## src/rtl/uart_frame_pkg.sv

```systemverilog
// Shared types and elaboration helpers for the UART frame transmitter.
package uart_frame_pkg;

  typedef enum logic [1:0] {StIdle, StLoad, StSend, StGap} tx_state_e;

  typedef enum logic [1:0] {SlotHdr, SlotPay, SlotCsum} slot_e;

  function automatic int unsigned calc_bit_clks(int unsigned clkfreq, int unsigned baud);
    return clkfreq / baud;
  endfunction

  // Bits needed to hold 0..n-1, never less than one.
  function automatic int unsigned cnt_width(int unsigned n);
    return (n < 2) ? 1 : $clog2(n);
  endfunction

  function automatic slot_e byte_slot(int unsigned idx, logic hdr_en, int unsigned nbytes);
    if (hdr_en && idx == 0) return SlotHdr;
    if (idx >= nbytes + 32'(hdr_en)) return SlotCsum;
    return SlotPay;
  endfunction

endpackage

```

## src/rtl/uart_frame_tx_ser.sv

```systemverilog
// Single-byte serializer: start bit, 8 data bits LSB first, STOP_BITS stop bits.
module uart_byte_ser
  import uart_frame_pkg::*;
#(
  parameter int unsigned BIT_CLKS  = 10,
  parameter int unsigned STOP_BITS = 1
) (
  input  logic       clk,
  input  logic       rst,
  input  logic       start,
  input  logic [7:0] data,
  output logic       ready,
  output logic       done,
  output logic       txd
);

  localparam int unsigned ClkW  = cnt_width(BIT_CLKS);
  localparam int unsigned NBits = 9 + STOP_BITS;
  localparam int unsigned BitW  = cnt_width(NBits);
  localparam logic [ClkW-1:0] ClkLast = ClkW'(BIT_CLKS - 1);
  localparam logic [BitW-1:0] BitLast = BitW'(NBits - 1);

  logic            active_q;
  logic            txd_q;
  logic [ClkW-1:0] clk_cnt_q;
  logic [BitW-1:0] bit_cnt_q;
  logic [7:0]      shift_q;
  logic            bit_end;

  assign bit_end = active_q && (clk_cnt_q == ClkLast);
  assign done    = bit_end && (bit_cnt_q == BitLast);
  assign ready   = !active_q;
  assign txd     = txd_q;

  always_ff @(posedge clk) begin
    if (rst) begin
      active_q  <= 1'b0;
      txd_q     <= 1'b1;
      clk_cnt_q <= '0;
      bit_cnt_q <= '0;
      shift_q   <= '0;
    end else if (start && !active_q) begin
      active_q  <= 1'b1;
      txd_q     <= 1'b0;
      clk_cnt_q <= '0;
      bit_cnt_q <= '0;
      shift_q   <= data;
    end else if (active_q) begin
      if (!bit_end) begin
        clk_cnt_q <= clk_cnt_q + ClkW'(1);
      end else begin
        clk_cnt_q <= '0;
        if (done) begin
          active_q <= 1'b0;
          txd_q    <= 1'b1;
        end else begin
          // Ones shift in behind the data so the stop bits fall out naturally.
          bit_cnt_q <= bit_cnt_q + BitW'(1);
          txd_q     <= shift_q[0];
          shift_q   <= {1'b1, shift_q[7:1]};
        end
      end
    end
  end

endmodule

```

## src/rtl/uart_frame_tx.sv

```systemverilog
// Snapshots NBYTES of parallel data and sends them as one UART frame with optional
// header and XOR checksum, started by trig or an internal periodic timer.
module uart_frame_tx
  import uart_frame_pkg::*;
#(
  parameter int unsigned CLKFREQ     = 50000000,
  parameter int unsigned BAUD        = 115200,
  parameter int unsigned NBYTES      = 8,
  parameter int unsigned STOP_BITS   = 1,
  parameter int unsigned GAP_BITS    = 0,
  parameter int unsigned HDR_EN      = 0,
  parameter logic [7:0]  HDR_BYTE    = 8'hA5,
  parameter int unsigned CSUM_EN     = 0,
  parameter int unsigned AUTO_EN     = 1,
  parameter int unsigned INIT_DELAY  = CLKFREQ,
  parameter int unsigned PERIOD_CLKS = CLKFREQ
) (
  input  logic                clk,
  input  logic                rst,
  input  logic                trig,
  input  logic [8*NBYTES-1:0] data_in,
  output logic                UART_tx,
  output logic                busy,
  output logic                frame_done,
  output logic                overrun
);

  localparam int unsigned BitClks = calc_bit_clks(CLKFREQ, BAUD);
  localparam int unsigned HdrN    = (HDR_EN != 0) ? 1 : 0;
  localparam int unsigned CsumN   = (CSUM_EN != 0) ? 1 : 0;
  localparam int unsigned NSlots  = HdrN + NBYTES + CsumN;
  localparam int unsigned IdxW    = cnt_width(NBYTES + 2);
  localparam int unsigned GapClks = GAP_BITS * BitClks;
  localparam int unsigned GapW    = cnt_width(GapClks);
  localparam int unsigned TmrMax  = (INIT_DELAY > PERIOD_CLKS) ? INIT_DELAY : PERIOD_CLKS;
  localparam int unsigned TmrW    = cnt_width(TmrMax);

  localparam logic [IdxW-1:0] LastIdx  = IdxW'(NSlots - 1);
  // The LOAD cycle counts as one of the idle gap cycles.
  localparam logic [GapW-1:0] GapLast  = GapW'((GapClks >= 2) ? GapClks - 2 : 0);
  localparam logic [TmrW-1:0] InitLast = TmrW'(INIT_DELAY - 1);
  localparam logic [TmrW-1:0] PerLast  = TmrW'(PERIOD_CLKS - 1);

  if (BitClks < 2) begin : g_bad_baud
    $error("uart_frame_tx: CLKFREQ/BAUD must be at least 2");
  end
  if (NBYTES < 1 || NBYTES > 64) begin : g_bad_nbytes
    $error("uart_frame_tx: NBYTES must be 1..64");
  end
  if (STOP_BITS < 1 || STOP_BITS > 2) begin : g_bad_stop
    $error("uart_frame_tx: STOP_BITS must be 1 or 2");
  end
  if (GAP_BITS > 15) begin : g_bad_gap
    $error("uart_frame_tx: GAP_BITS must be 0..15");
  end

  tx_state_e           state_q;
  logic [IdxW-1:0]     idx_q;
  logic [GapW-1:0]     gap_q;
  logic [8*NBYTES-1:0] snap_q;
  logic [7:0]          csum_q, csum_d;
  logic                busy_q, frame_done_q, overrun_q;
  logic [TmrW-1:0]     tmr_q;
  logic                init_done_q;
  logic                tick, start_evt;
  logic                ser_start, ser_ready, ser_done;
  logic [7:0]          ser_byte;

  assign tick      = (AUTO_EN != 0) && (init_done_q ? (tmr_q == PerLast) : (tmr_q == InitLast));
  assign start_evt = trig || tick;
  assign ser_start = (state_q == StLoad) && ser_ready;

  always_ff @(posedge clk) begin
    if (rst) begin
      tmr_q       <= '0;
      init_done_q <= 1'b0;
    end else if (tick || (AUTO_EN == 0 && tmr_q == (init_done_q ? PerLast : InitLast))) begin
      tmr_q       <= '0;
      init_done_q <= 1'b1;
    end else begin
      tmr_q <= tmr_q + TmrW'(1);
    end
  end

  always_comb begin
    csum_d = '0;
    for (int unsigned i = 0; i < NBYTES; i++) csum_d ^= data_in[8*i +: 8];
  end

  always_comb begin
    ser_byte = HDR_BYTE;
    unique case (byte_slot(32'(idx_q), HdrN != 0, NBYTES))
      SlotHdr:  ser_byte = HDR_BYTE;
      SlotPay: begin
        for (int unsigned i = 0; i < NBYTES; i++) begin
          if (32'(idx_q) == i + HdrN) ser_byte = snap_q[8*i +: 8];
        end
      end
      SlotCsum: ser_byte = csum_q;
      default:  ser_byte = HDR_BYTE;
    endcase
  end

  always_ff @(posedge clk) begin
    if (rst) begin
      state_q      <= StIdle;
      idx_q        <= '0;
      gap_q        <= '0;
      snap_q       <= '0;
      csum_q       <= '0;
      busy_q       <= 1'b0;
      frame_done_q <= 1'b0;
      overrun_q    <= 1'b0;
    end else begin
      frame_done_q <= 1'b0;
      overrun_q    <= start_evt && (state_q != StIdle);
      unique case (state_q)
        StIdle: begin
          if (start_evt) begin
            snap_q  <= data_in;
            csum_q  <= csum_d;
            idx_q   <= '0;
            busy_q  <= 1'b1;
            state_q <= StLoad;
          end
        end
        StLoad: state_q <= StSend;
        StSend: begin
          if (ser_done) begin
            if (idx_q == LastIdx) begin
              state_q      <= StIdle;
              busy_q       <= 1'b0;
              frame_done_q <= 1'b1;
            end else begin
              idx_q <= idx_q + IdxW'(1);
              if (GapClks == 0) begin
                state_q <= StLoad;
              end else begin
                gap_q   <= '0;
                state_q <= StGap;
              end
            end
          end
        end
        StGap: begin
          if (gap_q == GapLast) state_q <= StLoad;
          else gap_q <= gap_q + GapW'(1);
        end
        default: state_q <= StIdle;
      endcase
    end
  end

  uart_byte_ser #(
    .BIT_CLKS  (BitClks),
    .STOP_BITS (STOP_BITS)
  ) u_ser (
    .clk   (clk),
    .rst   (rst),
    .start (ser_start),
    .data  (ser_byte),
    .ready (ser_ready),
    .done  (ser_done),
    .txd   (UART_tx)
  );

  assign busy       = busy_q;
  assign frame_done = frame_done_q;
  assign overrun    = overrun_q;

endmodule

```

## config.mk

```make
export PLATFORM = asap7
export DESIGN_NAME = uart_frame_tx
export DESIGN_NICKNAME = d
export VERILOG_FILES = /design/src/rtl/uart_frame_pkg.sv /design/src/rtl/uart_frame_tx_ser.sv /design/src/rtl/uart_frame_tx.sv
export SDC_FILE = /design/constraint.sdc
export NUM_CORES = 1
export LEC_CHECK = 0
export CORE_MARGIN = 2
export CORE_UTILIZATION = 40
export CORNER = BC
export DETAILED_ROUTE_END_ITERATION = 10
export DONT_BUFFER_PORTS = 1
export GPL_ROUTABILITY_DRIVEN = 1
export PLACE_DENSITY = 0.58
export SLEW_MARGIN = 25
export SYNTH_ARGS = -nofsm -noshare
export SYNTH_HDL_FRONTEND = slang
export SYNTH_SLANG_ARGS = --single-unit
```

## constraint.sdc

```tcl
# times in ps, capacitances in fF
create_clock -name clk -period 230 [get_ports clk]
set_input_delay 34.5 -clock clk [delete_from_list [all_inputs] [get_ports clk]]
set_output_delay 34.5 -clock clk [all_outputs]
set_load 1 [all_outputs]
```

==> insert_results.sql, run 1 <==
INSERT INTO impl_metrics (metric_group, metric, value, unit) VALUES
('sta', 'timing.fmax', '4280', 'MHz'),
('finish', 'seq_area', '37.9', 'um2'),
('routing', 'vias', '7083', ''),
('worst_setup_path', 'r2r.worst_path.cells', '8', ''),
('global_route', 'gr-total-overflow', '0', ''),
('global_route', 'groute.usage.overall', '7.31', '%'),
('worst_setup_path', 'worst_ep_arrival_time', '288', 'ps'),
('clock_network', 'h_tree_level_count', '4', ''),
('logic_synthesis', 'syn_avg_cell_area', '0.139', 'um2'),
('finish', 'mostFrequentLayoutCells', 'BUFx2, DFFHQNx1, NAND2x1, OA211x2', ''),
('floorplanning', 'ioPinCount', '71', ''),
('logic_synthesis', 'dominant_combinational_cell_family_by_area_after_synthesis', 'simple AND/OR/NAND/NOR gates', ''),
('place', 'dp_hpwl', '1680', 'um'),
('finish', 'antennaDiodeCount', '0', ''),
('sta', 'rsz0062_at_grt', 'yes', ''),
('floorplanning', 'placement_rows', '56', ''),
('sta', 'timing.final.hold_violations', '0', ''),
('finish', 'layout.nets', '928', ''),
('global_route', 'grt_pass1_vias', '6627', ''),
('worst_setup_path', 'cp_max_fo', '45', ''),
('finish', 'multi_input_comb_area', '53.9', 'um2'),
('global_route', 'grt_start_max_net_pins', '46', ''),
('worst_setup_path', 'startpoint_kind_of_the_worst_setup_timing_path', 'flop', ''),
('run_status', 'run_status', 'complete, but fails checks', ''),
('finish', 'layout-area-overhead-vs-synth', '21.5', '%'),
('worst_setup_path', 'critical_path_class', 'flop to flop', ''),
('clock_network', 'tritoncts_clock_tree', 'built', ''),
('sta', 'worst_clock_skew', '4.65', 'ps'),
('finish', 'drive_above_1_share', '50.9', '%'),
('floorplanning', 'die_height', '19.5', 'um'),
('logic_synthesis', 'yosysWarningCount', '1', ''),
('logic_synthesis', 'postSynthNetCount', '760', ''),
('logic_synthesis', 'synthAdderAreaFrac', '0', '%'),
('logic_synthesis', 'yosys.cell_types.count', '39', ''),
('routing', 'drtPass1Iterations', '4', ''),
('logic_synthesis', 'synthArstFlopShare', '0', '%'),
('power', 'power_leakage', '80.7', 'nW'),
('logic_synthesis', 'synthSimpleGateAreaFrac', '24.2', '%'),
('clock_network', 'ctsRootBufferMaster', 'BUFx4', ''),
('sta', 'setup_ws', '-3.81', 'ps'),
('floorplanning', 'die_w', '19.5', 'um'),
('floorplanning', 'floorplan.core_area', '234', 'um2'),
('sta', 'min_period', '234', 'ps'),
('sta', 'final.period_utilization', '102', '%'),
('clock_network', 'clkSlewWorstSetupHoldPaths', '13', 'ps'),
('worst_setup_path', 'timing.critical_path.to_type', 'flop', ''),
('logic_synthesis', 'post_synth_xor_area_fraction', '11.2', '%'),
('global_route', 'global_route_wire_length_before_repair', '3570', 'um'),
('clock_network', 'clock_sinks', '130', ''),
('finish', 'number_of_filler_cells_placed_in_the_layout', '1159', ''),
('floorplanning', 'area_of_the_die', '380', 'um2'),
('logic_synthesis', 'postSynthRegisterBits', '130', ''),
('routing', 'postRouteAntennaNets', '0', ''),
('place', 'dp_slack', '3.34', 'ps'),
('power', 'p_per_area', '20900', 'nW/um2'),
('finish', 'layout_commonest_cell', 'BUFx2', ''),
('hold_path', 'worstHoldPathType', 'input port to flop', ''),
('sta', 'slew_violations', '0', ''),
('job', 'timing.max_cap.violations', '0', ''),
('clock_network', 'cts_max_path_buffers', '2', ''),
('routing', 'detailedRoute.firstIterationViolations', '202', ''),
('hold_path', 'hold-path-cell-count', '3', ''),
('finish', 'final_util', '50.0', '%'),
('logic_synthesis', 'post_synth_instance_area', '96.2', 'um2'),
('power', 'worst_ir_drop_vdd', '5.72', 'mV'),
('sta', 'worst_slew_pin_slew', '96.7', 'ps'),
('routing', 'drt-wirelength-per-cell', '2.38', 'um'),
('place', 'globalplace.congestion', '0.554', ''),
('place', 'io_buffer_count', '0', ''),
('routing', 'remaining_drc_errors', '0', ''),
('logic_synthesis', 'synth.yosys.seq_area_share', '39.4', '%'),
('logic_synthesis', 'ys_dominant_reg_cell', 'DFFHQNx1', ''),
('clock_network', 'clock_latency', '63', 'ps'),
('sta', 'final_setup_viols', '8', ''),
('clock_network', 'tritoncts.num_buffers', '17', ''),
('worst_setup_path', 'timing.critical_path.required', '284', 'ps'),
('routing', 'wirelength', '2340', 'um'),
('routing', 'vias_per_cell', '7.20', ''),
('logic_synthesis', 'synth_compound_gate_area_share', '20.6', '%'),
('run_status', 'failed_checks', 'setup timing', ''),
('floorplanning', 'starting_density_of_the_core', '41.2', '%'),
('sta', 'slew_headroom', '69.8', '%'),
('logic_synthesis', 'syn-instance-count', '693', '');
==> stage by stage <==
step	power [W]	hold slack [ps]	TNS, ps	instances	area (um2)
2_1_floorplan	0.00142	36.6	-55.5	693	96.4
3_3_place_gp	0.00147	33.6	0	819	102
3_5_place_dp	0.00147	33.6	0	819	102
4_1_cts	0.00243	0.203	0	981	116
5_1_grt	0.00249	0.250	-8.63	984	117
6_report	0.00244	3.61	-13.7	984	117
==> power by group <==
part / internal, W / switching, W / total [W]
combinational: 0.000301 / 0.000194 / 0.000495
clock: 0.000563 / 0.000361 / 0.000924
sequential: 0.000957 / 0.0000588 / 0.00102
==> registers in the layout (all words and copies together), names as in the netlist <==
register         count
busy                 1
csum_q               8
frame_done           1
idx_q                4
overrun              1
snap_q              64
state_q              2
tmr_q               26
u_ser.active_q       1
u_ser.bit_cnt_q      4
u_ser.clk_cnt_q      9
u_ser.shift_q        8
u_ser.txd            1
==> routing by layer <==
metal  routed length, um  global-route usage [%]  share of wire, %
M2                   882                    15.4                38
M3                  1190                    15.4                51
M4                   186                    2.61               7.9
M5                    79                    2.00               3.4
M6                     0                       0                 0
M7                     0                       0                 0
==> timing repair <==
item,in CTS,in global routing
setup buffers,0,3
hold buffers,132,0
endpoints found under the setup margin,0,14
gates resized for setup,0,5
hold endpoints to repair,81,0
==> logic make-up (layout without fill, tap and decap cells) <==
group / count (synthesis) / after routing
flip-flops: 130 / 130
AND/OR/NAND/NOR: 256 / 256
buffers and inverters: 71 / 250
XOR/XNOR: 67 / 67
AO/OA/AOI/OAI: 169 / 169
==> layout make-up <==
| class | count | area share (%) |
|---|---|---|
| timing repair buffer | 191 | 13.2 |
| sequential | 130 | 32.5 |
| clock inverter | 7 | 0.462 |
| tap | 112 | 2.80 |
| clock buffer | 23 | 3.88 |
| inverter | 29 | 1.09 |
| multi-input combinational | 492 | 46.1 |
==> Yosys cell counts (5+ instances only) <==
library cell	n	area, um2
NOR2x1	14	1.22
OAI21x1	15	1.75
AND2x2	24	2.10
OR2x2	10	0.875
AND4x1	7	0.714
NAND2x1	102	8.92
OR3x1	23	2.01
XOR2x2	15	2.41
XNOR2x2	51	8.18
AOI211x1	5	0.875
INVx1	29	1.27
AO32x1	5	0.583
OA211x2	83	9.68
OR4x1	9	0.919
AOI21x1	7	0.816
BUFx2	41	2.99
AO21x1	15	1.31
AND3x1	49	4.29
OA21x2	22	2.25
DFFHQNx1	130	37.9
==> worst paths after layout <==
| kind | from | to | slack (ps) |
|---|---|---|---|
| worst max-delay path | tmr_q[7] | snap_q[3] | -4 |
| worst min-delay path | data_in[47] | snap_q[47] | 4 |
| worst max register to register | tmr_q[7] | snap_q[3] | -4 |
| worst min register to register | tmr_q[24] | tmr_q[24] | 40 |
==> critical path: stages (launching register included) <==
cell and delay [ps]:
DFFHQNx1 44, AND4x1 24, AND4x1 25, AND4x1 27, OAI21x1 15, BUFx10 25
NAND2x1 15, OA211x2 21, BUFx2 13
No activity file was read; power rests on OpenSTA's default activity.
==> inputs of run 2 (changes only) <==
--- a/config.mk
+++ b/config.mk
@@ -5,7 +5,7 @@
 export SDC_FILE = /design/constraint.sdc
 export NUM_CORES = 1
 export LEC_CHECK = 0
-export CORE_MARGIN = 2
+export CORE_MARGIN = 3
 export CORE_UTILIZATION = 40
 export CORNER = BC
 export DETAILED_ROUTE_END_ITERATION = 10
==> constraint.sdc (replaced) <==
# times in ps, capacitances in fF
create_clock -name clk -period 230 [get_ports clk]
set_input_delay 11.5 -clock clk [delete_from_list [all_inputs] [get_ports clk]]
set_output_delay 11.5 -clock clk [all_outputs]
set_load 1 [all_outputs]
==> run 2 against run 1 <==
Effect of this change:
- the run now ends clean
- sequential power is essentially flat
- critical path depth is the same
- global-route usage shrank 0.98 points
- cell count grew 15%
- non-clock buffer count grew 145
- highest routed layer unchanged
- die area grew 22%
- clock-buffer cell count shrank 1
- cell area grew 9.7%
- clock power grew 9%
- total power grew 6.0%
- setup slack gained 5.0 ps
- fmax grew 2.2%
==> insert_results.sql, run 2 (synthesis results as in run 1) <==
INSERT INTO impl_metrics (metric_group, metric, value, unit) VALUES
('run_status', 'run_status', 'finished, final reports clean', ''),
('finish', 'seq_area', '37.9', 'um2'),
('place', 'io_buffer_count', '0', ''),
('floorplanning', 'die_w', '21.5', 'um'),
('worst_setup_path', 'timing.critical_path.to_type', 'flop', ''),
('finish', 'largest-register', 'snap_q', ''),
('worst_setup_path', 'critical-path-top-delay-family', 'simple AND/OR/NAND/NOR gates', ''),
('sta', 'final.period_utilization', '99.5', '%'),
('sta', 'timing.fmax', '4370', 'MHz'),
('sta', 'worst_slew_pin_slew', '169', 'ps'),
('floorplanning', 'floorplan.core_area', '234', 'um2'),
('sta', 'worst_clock_skew', '4.73', 'ps'),
('worst_setup_path', 'reg2reg_to', 'snap_q[1]', ''),
('place', 'dp_slack', '2.00', 'ps'),
('power', 'worst_ir_drop_vdd', '8.53', 'mV'),
('finish', 'drive_above_1_share', '58.0', '%'),
('power', 'p_per_area', '20100', 'nW/um2'),
('routing', 'vias_per_cell', '6.86', ''),
('routing', 'drt-wirelength-per-cell', '2.25', 'um'),
('worst_setup_path', 'cp_max_fo', '26', ''),
('floorplanning', 'die_height', '21.5', 'um'),
('place', 'dpl.cell_count', '818', ''),
('hold_path', 'worstHoldPathType', 'input port to flop', ''),
('worst_setup_path', 'worst_ep_arrival_time', '282', 'ps'),
('routing', 'm3_length', '1290', 'um'),
('finish', 'antennaDiodeCount', '0', ''),
('worst_setup_path', 'worstSetupEndpoint', 'snap_q[1]', ''),
('clock_network', 'ctsRootBufferMaster', 'BUFx4', ''),
('worst_setup_path', 'startpoint_kind_of_the_worst_setup_timing_path', 'flop', ''),
('worst_setup_path', 'crit_buf_inv', '2', ''),
('finish', 'reg.largest.list', 'snap_q x64, tmr_q x26, u_ser.clk_cnt_q x9', ''),
('finish', 'layout-area-overhead-vs-synth', '33.3', '%'),
('routing', 'wl_m4', '220', 'um'),
('finish', 'multi_input_comb_area', '53.9', 'um2'),
('power', 'totalPowerFinal', '0.00258', 'W'),
('routing', 'remaining_drc_errors', '0', ''),
('sta', 'timing.final.hold_violations', '0', ''),
('worst_setup_path', 'worst_r2r_startpoint', 'tmr_q[10]', ''),
('routing', 'wirelength', '2550', 'um'),
('floorplanning', 'ioPinCount', '71', ''),
('routing', 'detailedRoute.firstIterationViolations', '197', ''),
('routing', 'postRouteAntennaNets', '0', ''),
('worst_setup_path', 'timing.critical_path.required', '284', 'ps'),
('finish', 'number_of_filler_cells_placed_in_the_layout', '1101', ''),
('clock_network', 'tritoncts_clock_tree', 'built', ''),
('finish', 'final_cell_count_no_fill', '1130', ''),
('job', 'timing.max_cap.violations', '0', ''),
('clock_network', 'clkSlewWorstSetupHoldPaths', '14', 'ps'),
('sta', 'slew_headroom', '47.3', '%'),
('clock_network', 'h_tree_level_count', '4', ''),
('sta', 'min_period', '229', 'ps'),
('routing', 'vias', '7757', ''),
('floorplanning', 'starting_density_of_the_core', '41.2', '%'),
('worst_setup_path', 'startpoint', 'tmr_q[10]', ''),
('finish', 'layout_commonest_cell', 'BUFx2', ''),
('sta', 'final_setup_viols', '0', ''),
('floorplanning', 'placement_rows', '56', ''),
('worst_setup_path', 'slowest_stage', 'DFFHQNx1', ''),
('hold_path', 'hold-path-cell-count', '5', ''),
('sta', 'hold_ws', '3.23', 'ps'),
('clock_network', 'cts_max_path_buffers', '2', ''),
('floorplanning', 'area_of_the_die', '462', 'um2'),
('global_route', 'global_route_wire_length_before_repair', '3720', 'um'),
('worst_setup_path', 'critPathMaxStageDelay', '43', 'ps'),
('clock_network', 'tritoncts.num_buffers', '17', ''),
('sta', 'rsz0062_at_grt', 'yes', ''),
('worst_setup_path', 'r2r.worst_path.cells', '8', ''),
('finish', 'layout.nets', '1073', ''),
('routing', 'drtPass1Iterations', '4', ''),
('place', 'globalplace.congestion', '0.566', ''),
('sta', 'slew_violations', '0', ''),
('worst_setup_path', 'path_cells', 'AND4x1, AND4x1, AND4x1, OAI21x1, BUFx6f, BUFx10, NAND2x1, OA211x2', ''),
('worst_setup_path', 'critical_path_depth', '8', ''),
('global_route', 'groute.usage.overall', '6.33', '%'),
('global_route', 'grt_start_max_net_pins', '81', ''),
('global_route', 'grt_pass1_vias', '7007', ''),
('place', 'dp_hpwl', '1750', 'um'),
('clock_network', 'clock_sinks', '130', ''),
('worst_setup_path', 'setup.reg_to_reg.worst_slack', '1', 'ps'),
('worst_setup_path', 'critical_path.most_common_cell', 'AND4x1', ''),
('clock_network', 'clock_latency', '64', 'ps'),
('global_route', 'gr-total-overflow', '0', ''),
('sta', 'setup_ws', '1.23', 'ps'),
('routing', 'sum_of_routed_wire_segments_on_m2', '894', 'um'),
('worst_setup_path', 'critical_path_class', 'flop to flop', ''),
('finish', 'largest_register_ff_count', '64', ''),
('power', 'power_leakage', '88.2', 'nW'),
('finish', 'mostFrequentLayoutCells', 'BUFx2, DFFHQNx1, NAND2x1, OA211x2, BUFx3', '');
run 2: what timing repair did:
| item | in CTS | in global routing |
|---|---|---|
| setup endpoints to repair | 0 | 33 |
| hold buffers | 171 | 95 |
| endpoints found under the hold margin | 109 | 64 |
| setup buffers | 0 | 14 |
| resized for setup | 0 | 3 |
run 2: how the worst min path moves through the flow:
| stage | from | end |
|---|---|---|
| floorplan | data_in[0] | snap_q[0] |
| global placement | rst | busy |
| detailed placement | rst | busy |
| CTS | data_in[10] | snap_q[10] |
| global route | data_in[20] | snap_q[20] |
| finish | data_in[62] | snap_q[62] |
run 2: cell type report:
class,instances,share of cell area [%]
clock buffer,22,3.83
clock inverter,9,0.592
inverter,29,0.990
multi-input combinational,492,42.0
sequential,130,29.6
tap,112,2.55
timing repair buffer,336,20.4
run 2: layer usage:
metal  vias up  GRT usage (%)  share of wire [%]
M1        3074              -                  -
M2        4282           12.3                 35
M3         334           13.3                 51
M4          67           2.84                8.6
M5           0           2.29                5.7
M6           0              0                  0
M7           -              0                  0
run 2: power breakdown:
group | leakage, nW | total, W | internal (W) | switching, W
Sequential | 21.1 | 0.00102 | 0.000957 | 0.0000589
Combinational | 61.8 | 0.000553 | 0.000345 | 0.000208
Clock | 5.31 | 0.00101 | 0.000628 | 0.000384
Total | 88.2 | 0.00258 | 0.00193 | 0.000651
run 2: metrics by stage:
| stage | cell area (um2) | util (%) | setup TNS (ps) |
|---|---|---|---|
| floorplan | 96.4 | - | -55.5 |
| global placement | 102 | 43.5 | 0 |
| detailed placement | 102 | 43.5 | 0 |
| CTS | 120 | 51.3 | 0 |
| global route | 128 | 54.9 | -1.92 |
| finish | 128 | 54.9 | 0 |
run 2: worst reg2reg max path: stages, from the launching register on:
cell and delay (ps):
DFFHQNx1 43, AND4x1 24, AND4x1 25, AND4x1 28, OAI21x1 17, BUFx6f 20
BUFx10 21, NAND2x1 21, OA211x2 21
==> inputs of run 3 (changes only) <==
--- a/config.mk
+++ b/config.mk
@@ -11,8 +11,9 @@
 export DETAILED_ROUTE_END_ITERATION = 10
 export DONT_BUFFER_PORTS = 1
 export GPL_ROUTABILITY_DRIVEN = 1
-export PLACE_DENSITY = 0.58
+export PLACE_DENSITY = 0.56
 export SLEW_MARGIN = 25
 export SYNTH_ARGS = -nofsm -noshare
 export SYNTH_HDL_FRONTEND = slang
 export SYNTH_SLANG_ARGS = --single-unit
+export TNS_END_PERCENT = 10
==> constraint.sdc (replaced) <==
# times in ps, capacitances in fF
create_clock -name clk -period 220 [get_ports clk]
set_input_delay 11 -clock clk [delete_from_list [all_inputs] [get_ports clk]]
set_output_delay 11 -clock clk [all_outputs]
set_load 1 [all_outputs]
==> run 3 against run 2 <==
Effect of this change:
- the flow now finishes with violations (setup timing)
- wire length increased by 0.63%
- clock skew shrank 0.37 ps
- register-to-register slack lost 2 ps
- largest power group is now the clock network
==> insert_results.sql, run 3 (synthesis results as in run 1) <==
INSERT INTO impl_metrics (metric_group, metric, value, unit) VALUES
('run_status', 'run_status', 'complete, but fails checks', ''),
('run_status', 'failed_checks', 'setup timing', ''),
('finish', 'seq_area', '37.9', 'um2'),
('floorplanning', 'placement_rows', '56', ''),
('sta', 'worst_slew_pin_slew', '92.9', 'ps'),
('routing', 'postRouteAntennaNets', '0', ''),
('clock_network', 'clock_sinks', '130', ''),
('finish', 'number_of_filler_cells_placed_in_the_layout', '1107', ''),
('finish', 'layout.nets', '1085', ''),
('power', 'p_int', '0.00219', 'W'),
('floorplanning', 'starting_density_of_the_core', '41.2', '%'),
('worst_setup_path', 'worst_ep_arrival_time', '274', 'ps'),
('place', 'globalplace.congestion', '0.547', ''),
('finish', 'antennaDiodeCount', '0', ''),
('power', 'psw', '0.000663', 'W'),
('floorplanning', 'floorplan.core_area', '234', 'um2'),
('power', 'sw_frac_of_total', '23.3', '%'),
('global_route', 'grt_start_max_net_pins', '81', ''),
('sta', 'timing.final.hold_violations', '0', ''),
('routing', 'detailedRoute.firstIterationViolations', '176', ''),
('worst_setup_path', 'timing.critical_path.required', '273', 'ps'),
('routing', 'vias_per_cell', '6.75', ''),
('job', 'timing.max_cap.violations', '0', ''),
('floorplanning', 'area_of_the_die', '462', 'um2'),
('place', 'cell_area_after_placement', '104', 'um2'),
('floorplanning', 'die_w', '21.5', 'um'),
('sta', 'slew_violations', '0', ''),
('sta', 'setup_ws', '-0.986', 'ps'),
('sta', 'hold_ws', '4.32', 'ps'),
('floorplanning', 'ioPinCount', '71', ''),
('finish', 'largest-register', 'snap_q', ''),
('finish', 'finalInstanceArea', '131', 'um2'),
('power', 'p_per_area', '21800', 'nW/um2'),
('power', 'worst_ir_drop_vdd', '8.43', 'mV'),
('global_route', 'global_route_wire_length_before_repair', '3760', 'um'),
('routing', 'remaining_drc_errors', '0', ''),
('worst_setup_path', 'setup.reg_to_reg.worst_slack', '-1', 'ps'),
('sta', 'final_setup_viols', '8', ''),
('clock_network', 'tritoncts.num_buffers', '17', ''),
('clock_network', 'cts_max_path_buffers', '2', ''),
('place', 'io_buffer_count', '0', ''),
('routing', 'wirelength', '2560', 'um'),
('sta', 'min_period', '221', 'ps'),
('finish', 'mostFrequentLayoutCells', 'BUFx2, DFFHQNx1, NAND2x1, OA211x2, BUFx3', ''),
('global_route', 'grt_pass1_vias', '7074', ''),
('worst_setup_path', 'critical_path_class', 'flop to flop', ''),
('hold_path', 'worstHoldPathType', 'input port to flop', ''),
('finish', 'drive_above_1_share', '58.8', '%'),
('finish', 'final_cell_count_no_fill', '1142', ''),
('finish', 'reg.largest.list', 'snap_q x64, tmr_q x26, u_ser.clk_cnt_q x9', ''),
('sta', 'slew_headroom', '71.0', '%'),
('worst_setup_path', 'cp_max_fo', '10', ''),
('worst_setup_path', 'startpoint_kind_of_the_worst_setup_timing_path', 'flop', ''),
('routing', 'drtPass1Iterations', '4', ''),
('power', 'power_frac_comb', '20.8', '%'),
('power', 'totalPowerFinal', '0.00285', 'W'),
('sta', 'rsz0062_at_grt', 'yes', ''),
('clock_network', 'clkSlewWorstSetupHoldPaths', '12', 'ps'),
('sta', 'timing.fmax', '4530', 'MHz'),
('sta', 'worst_clock_skew', '4.36', 'ps'),
('clock_network', 'ctsRootBufferMaster', 'BUFx4', ''),
('routing', 'drt-wirelength-per-cell', '2.24', 'um'),
('place', 'dpl.cell_count', '838', ''),
('sta', 'setup_tns', '-3.99', 'ps'),
('global_route', 'gr-total-overflow', '0', ''),
('power', 'power_frac_seq', '37.3', '%'),
('finish', 'layout-area-overhead-vs-synth', '35.9', '%'),
('sta', 'final.period_utilization', '100', '%'),
('worst_setup_path', 'timing.critical_path.to_type', 'flop', ''),
('clock_network', 'h_tree_level_count', '4', ''),
('place', 'dp_hpwl', '1770', 'um'),
('clock_network', 'tritoncts_clock_tree', 'built', ''),
('global_route', 'groute.usage.overall', '6.37', '%'),
('routing', 'vias', '7705', ''),
('floorplanning', 'die_height', '21.5', 'um'),
('finish', 'layout_commonest_cell', 'BUFx2', ''),
('clock_network', 'clock_latency', '63', 'ps'),
('finish', 'multi_input_comb_area', '54.0', 'um2'),
('power', 'clockPowerShare', '41.9', '%'),
('finish', 'largest_register_ff_count', '64', ''),
('power', 'power_leakage', '91.7', 'nW');
-- run 3: cell count changes in the layout (fill, tap and decap cells not counted), moves of 3 or more --
cell     previous run  this run
BUFx3              60        67
BUFx12              0         3
BUFx6f              7        10
INVx3               6         2
BUFx4f              2         5
NAND2x2             0         3
NAND2x1           102        99
-- run 3: worst paths after layout --
path / startpoint / end / cells after the start
min reg2reg: tmr_q[24] / tmr_q[24] / 1
min: data_in[49] / snap_q[49] / 5
max reg2reg: tmr_q[10] / snap_q[7] / 8
max: tmr_q[10] / snap_q[7] / 8
-- run 3: final cells by class --
type                       count  area share (%)
tap                          112            2.50
inverter                      29           0.970
multi-input combinational    492            41.3
timing repair buffer         348            21.2
sequential                   130            29.0
clock inverter                 2           0.112
clock buffer                  29            4.86
-- run 3: routing by layer --
layer  track usage, %  share of wire (%)  up-vias  wire [um]
M1                  -                  -     3097          -
M7                  0                  0        -          0
M3               13.3                 51      352       1300
M6                  0                  0        0          0
M5               2.21                5.2        0        132
M4               2.69                8.5       57        219
M2               12.6                 35     4199        908
-- run 3: critical path, cell delays in order (launching register included) --
cell and delay (ps):
DFFHQNx1 42, AND4x1 24, AND4x1 23, AND4x2 30, OAI21x1 17, BUFx6f 21
BUFx6f 20, NAND2x1 8, OA211x2 20
-- run 3: repair_timing --
item | CTS | global route
setup buffers | 2 | 3
hold buffers | 176 | 89
pin swaps | 3 | 9
setup endpoints to repair | 12 | 54
resized for setup | 1 | 8
endpoints found under the hold margin | 112 | 64
gates cloned | 0 | 3
-- run 3: metrics by stage --
| step | utilization [%] | setup WS (ps) |
|---|---|---|
| 2_1_floorplan | - | -22.0 |
| 3_3_place_gp | 44.4 | -5.06 |
| 3_5_place_dp | 44.4 | -6.23 |
| 4_1_cts | 52.7 | 0.294 |
| 5_1_grt | 56.0 | -4.84 |
| 6_report | 56.0 | -0.986 |
-- run 3: power groups by stage --
stage | Clock [W] | Combinational (W) | Sequential [W]
after global placement | 0 | 0.000463 | 0.00109
after CTS | 0.00120 | 0.000541 | 0.00106
after detailed placement | 0 | 0.000465 | 0.00109
after global routing | 0.00123 | 0.000616 | 0.00107
final | 0.00119 | 0.000594 | 0.00106
after floorplan | 0 | 0.000409 | 0.00107
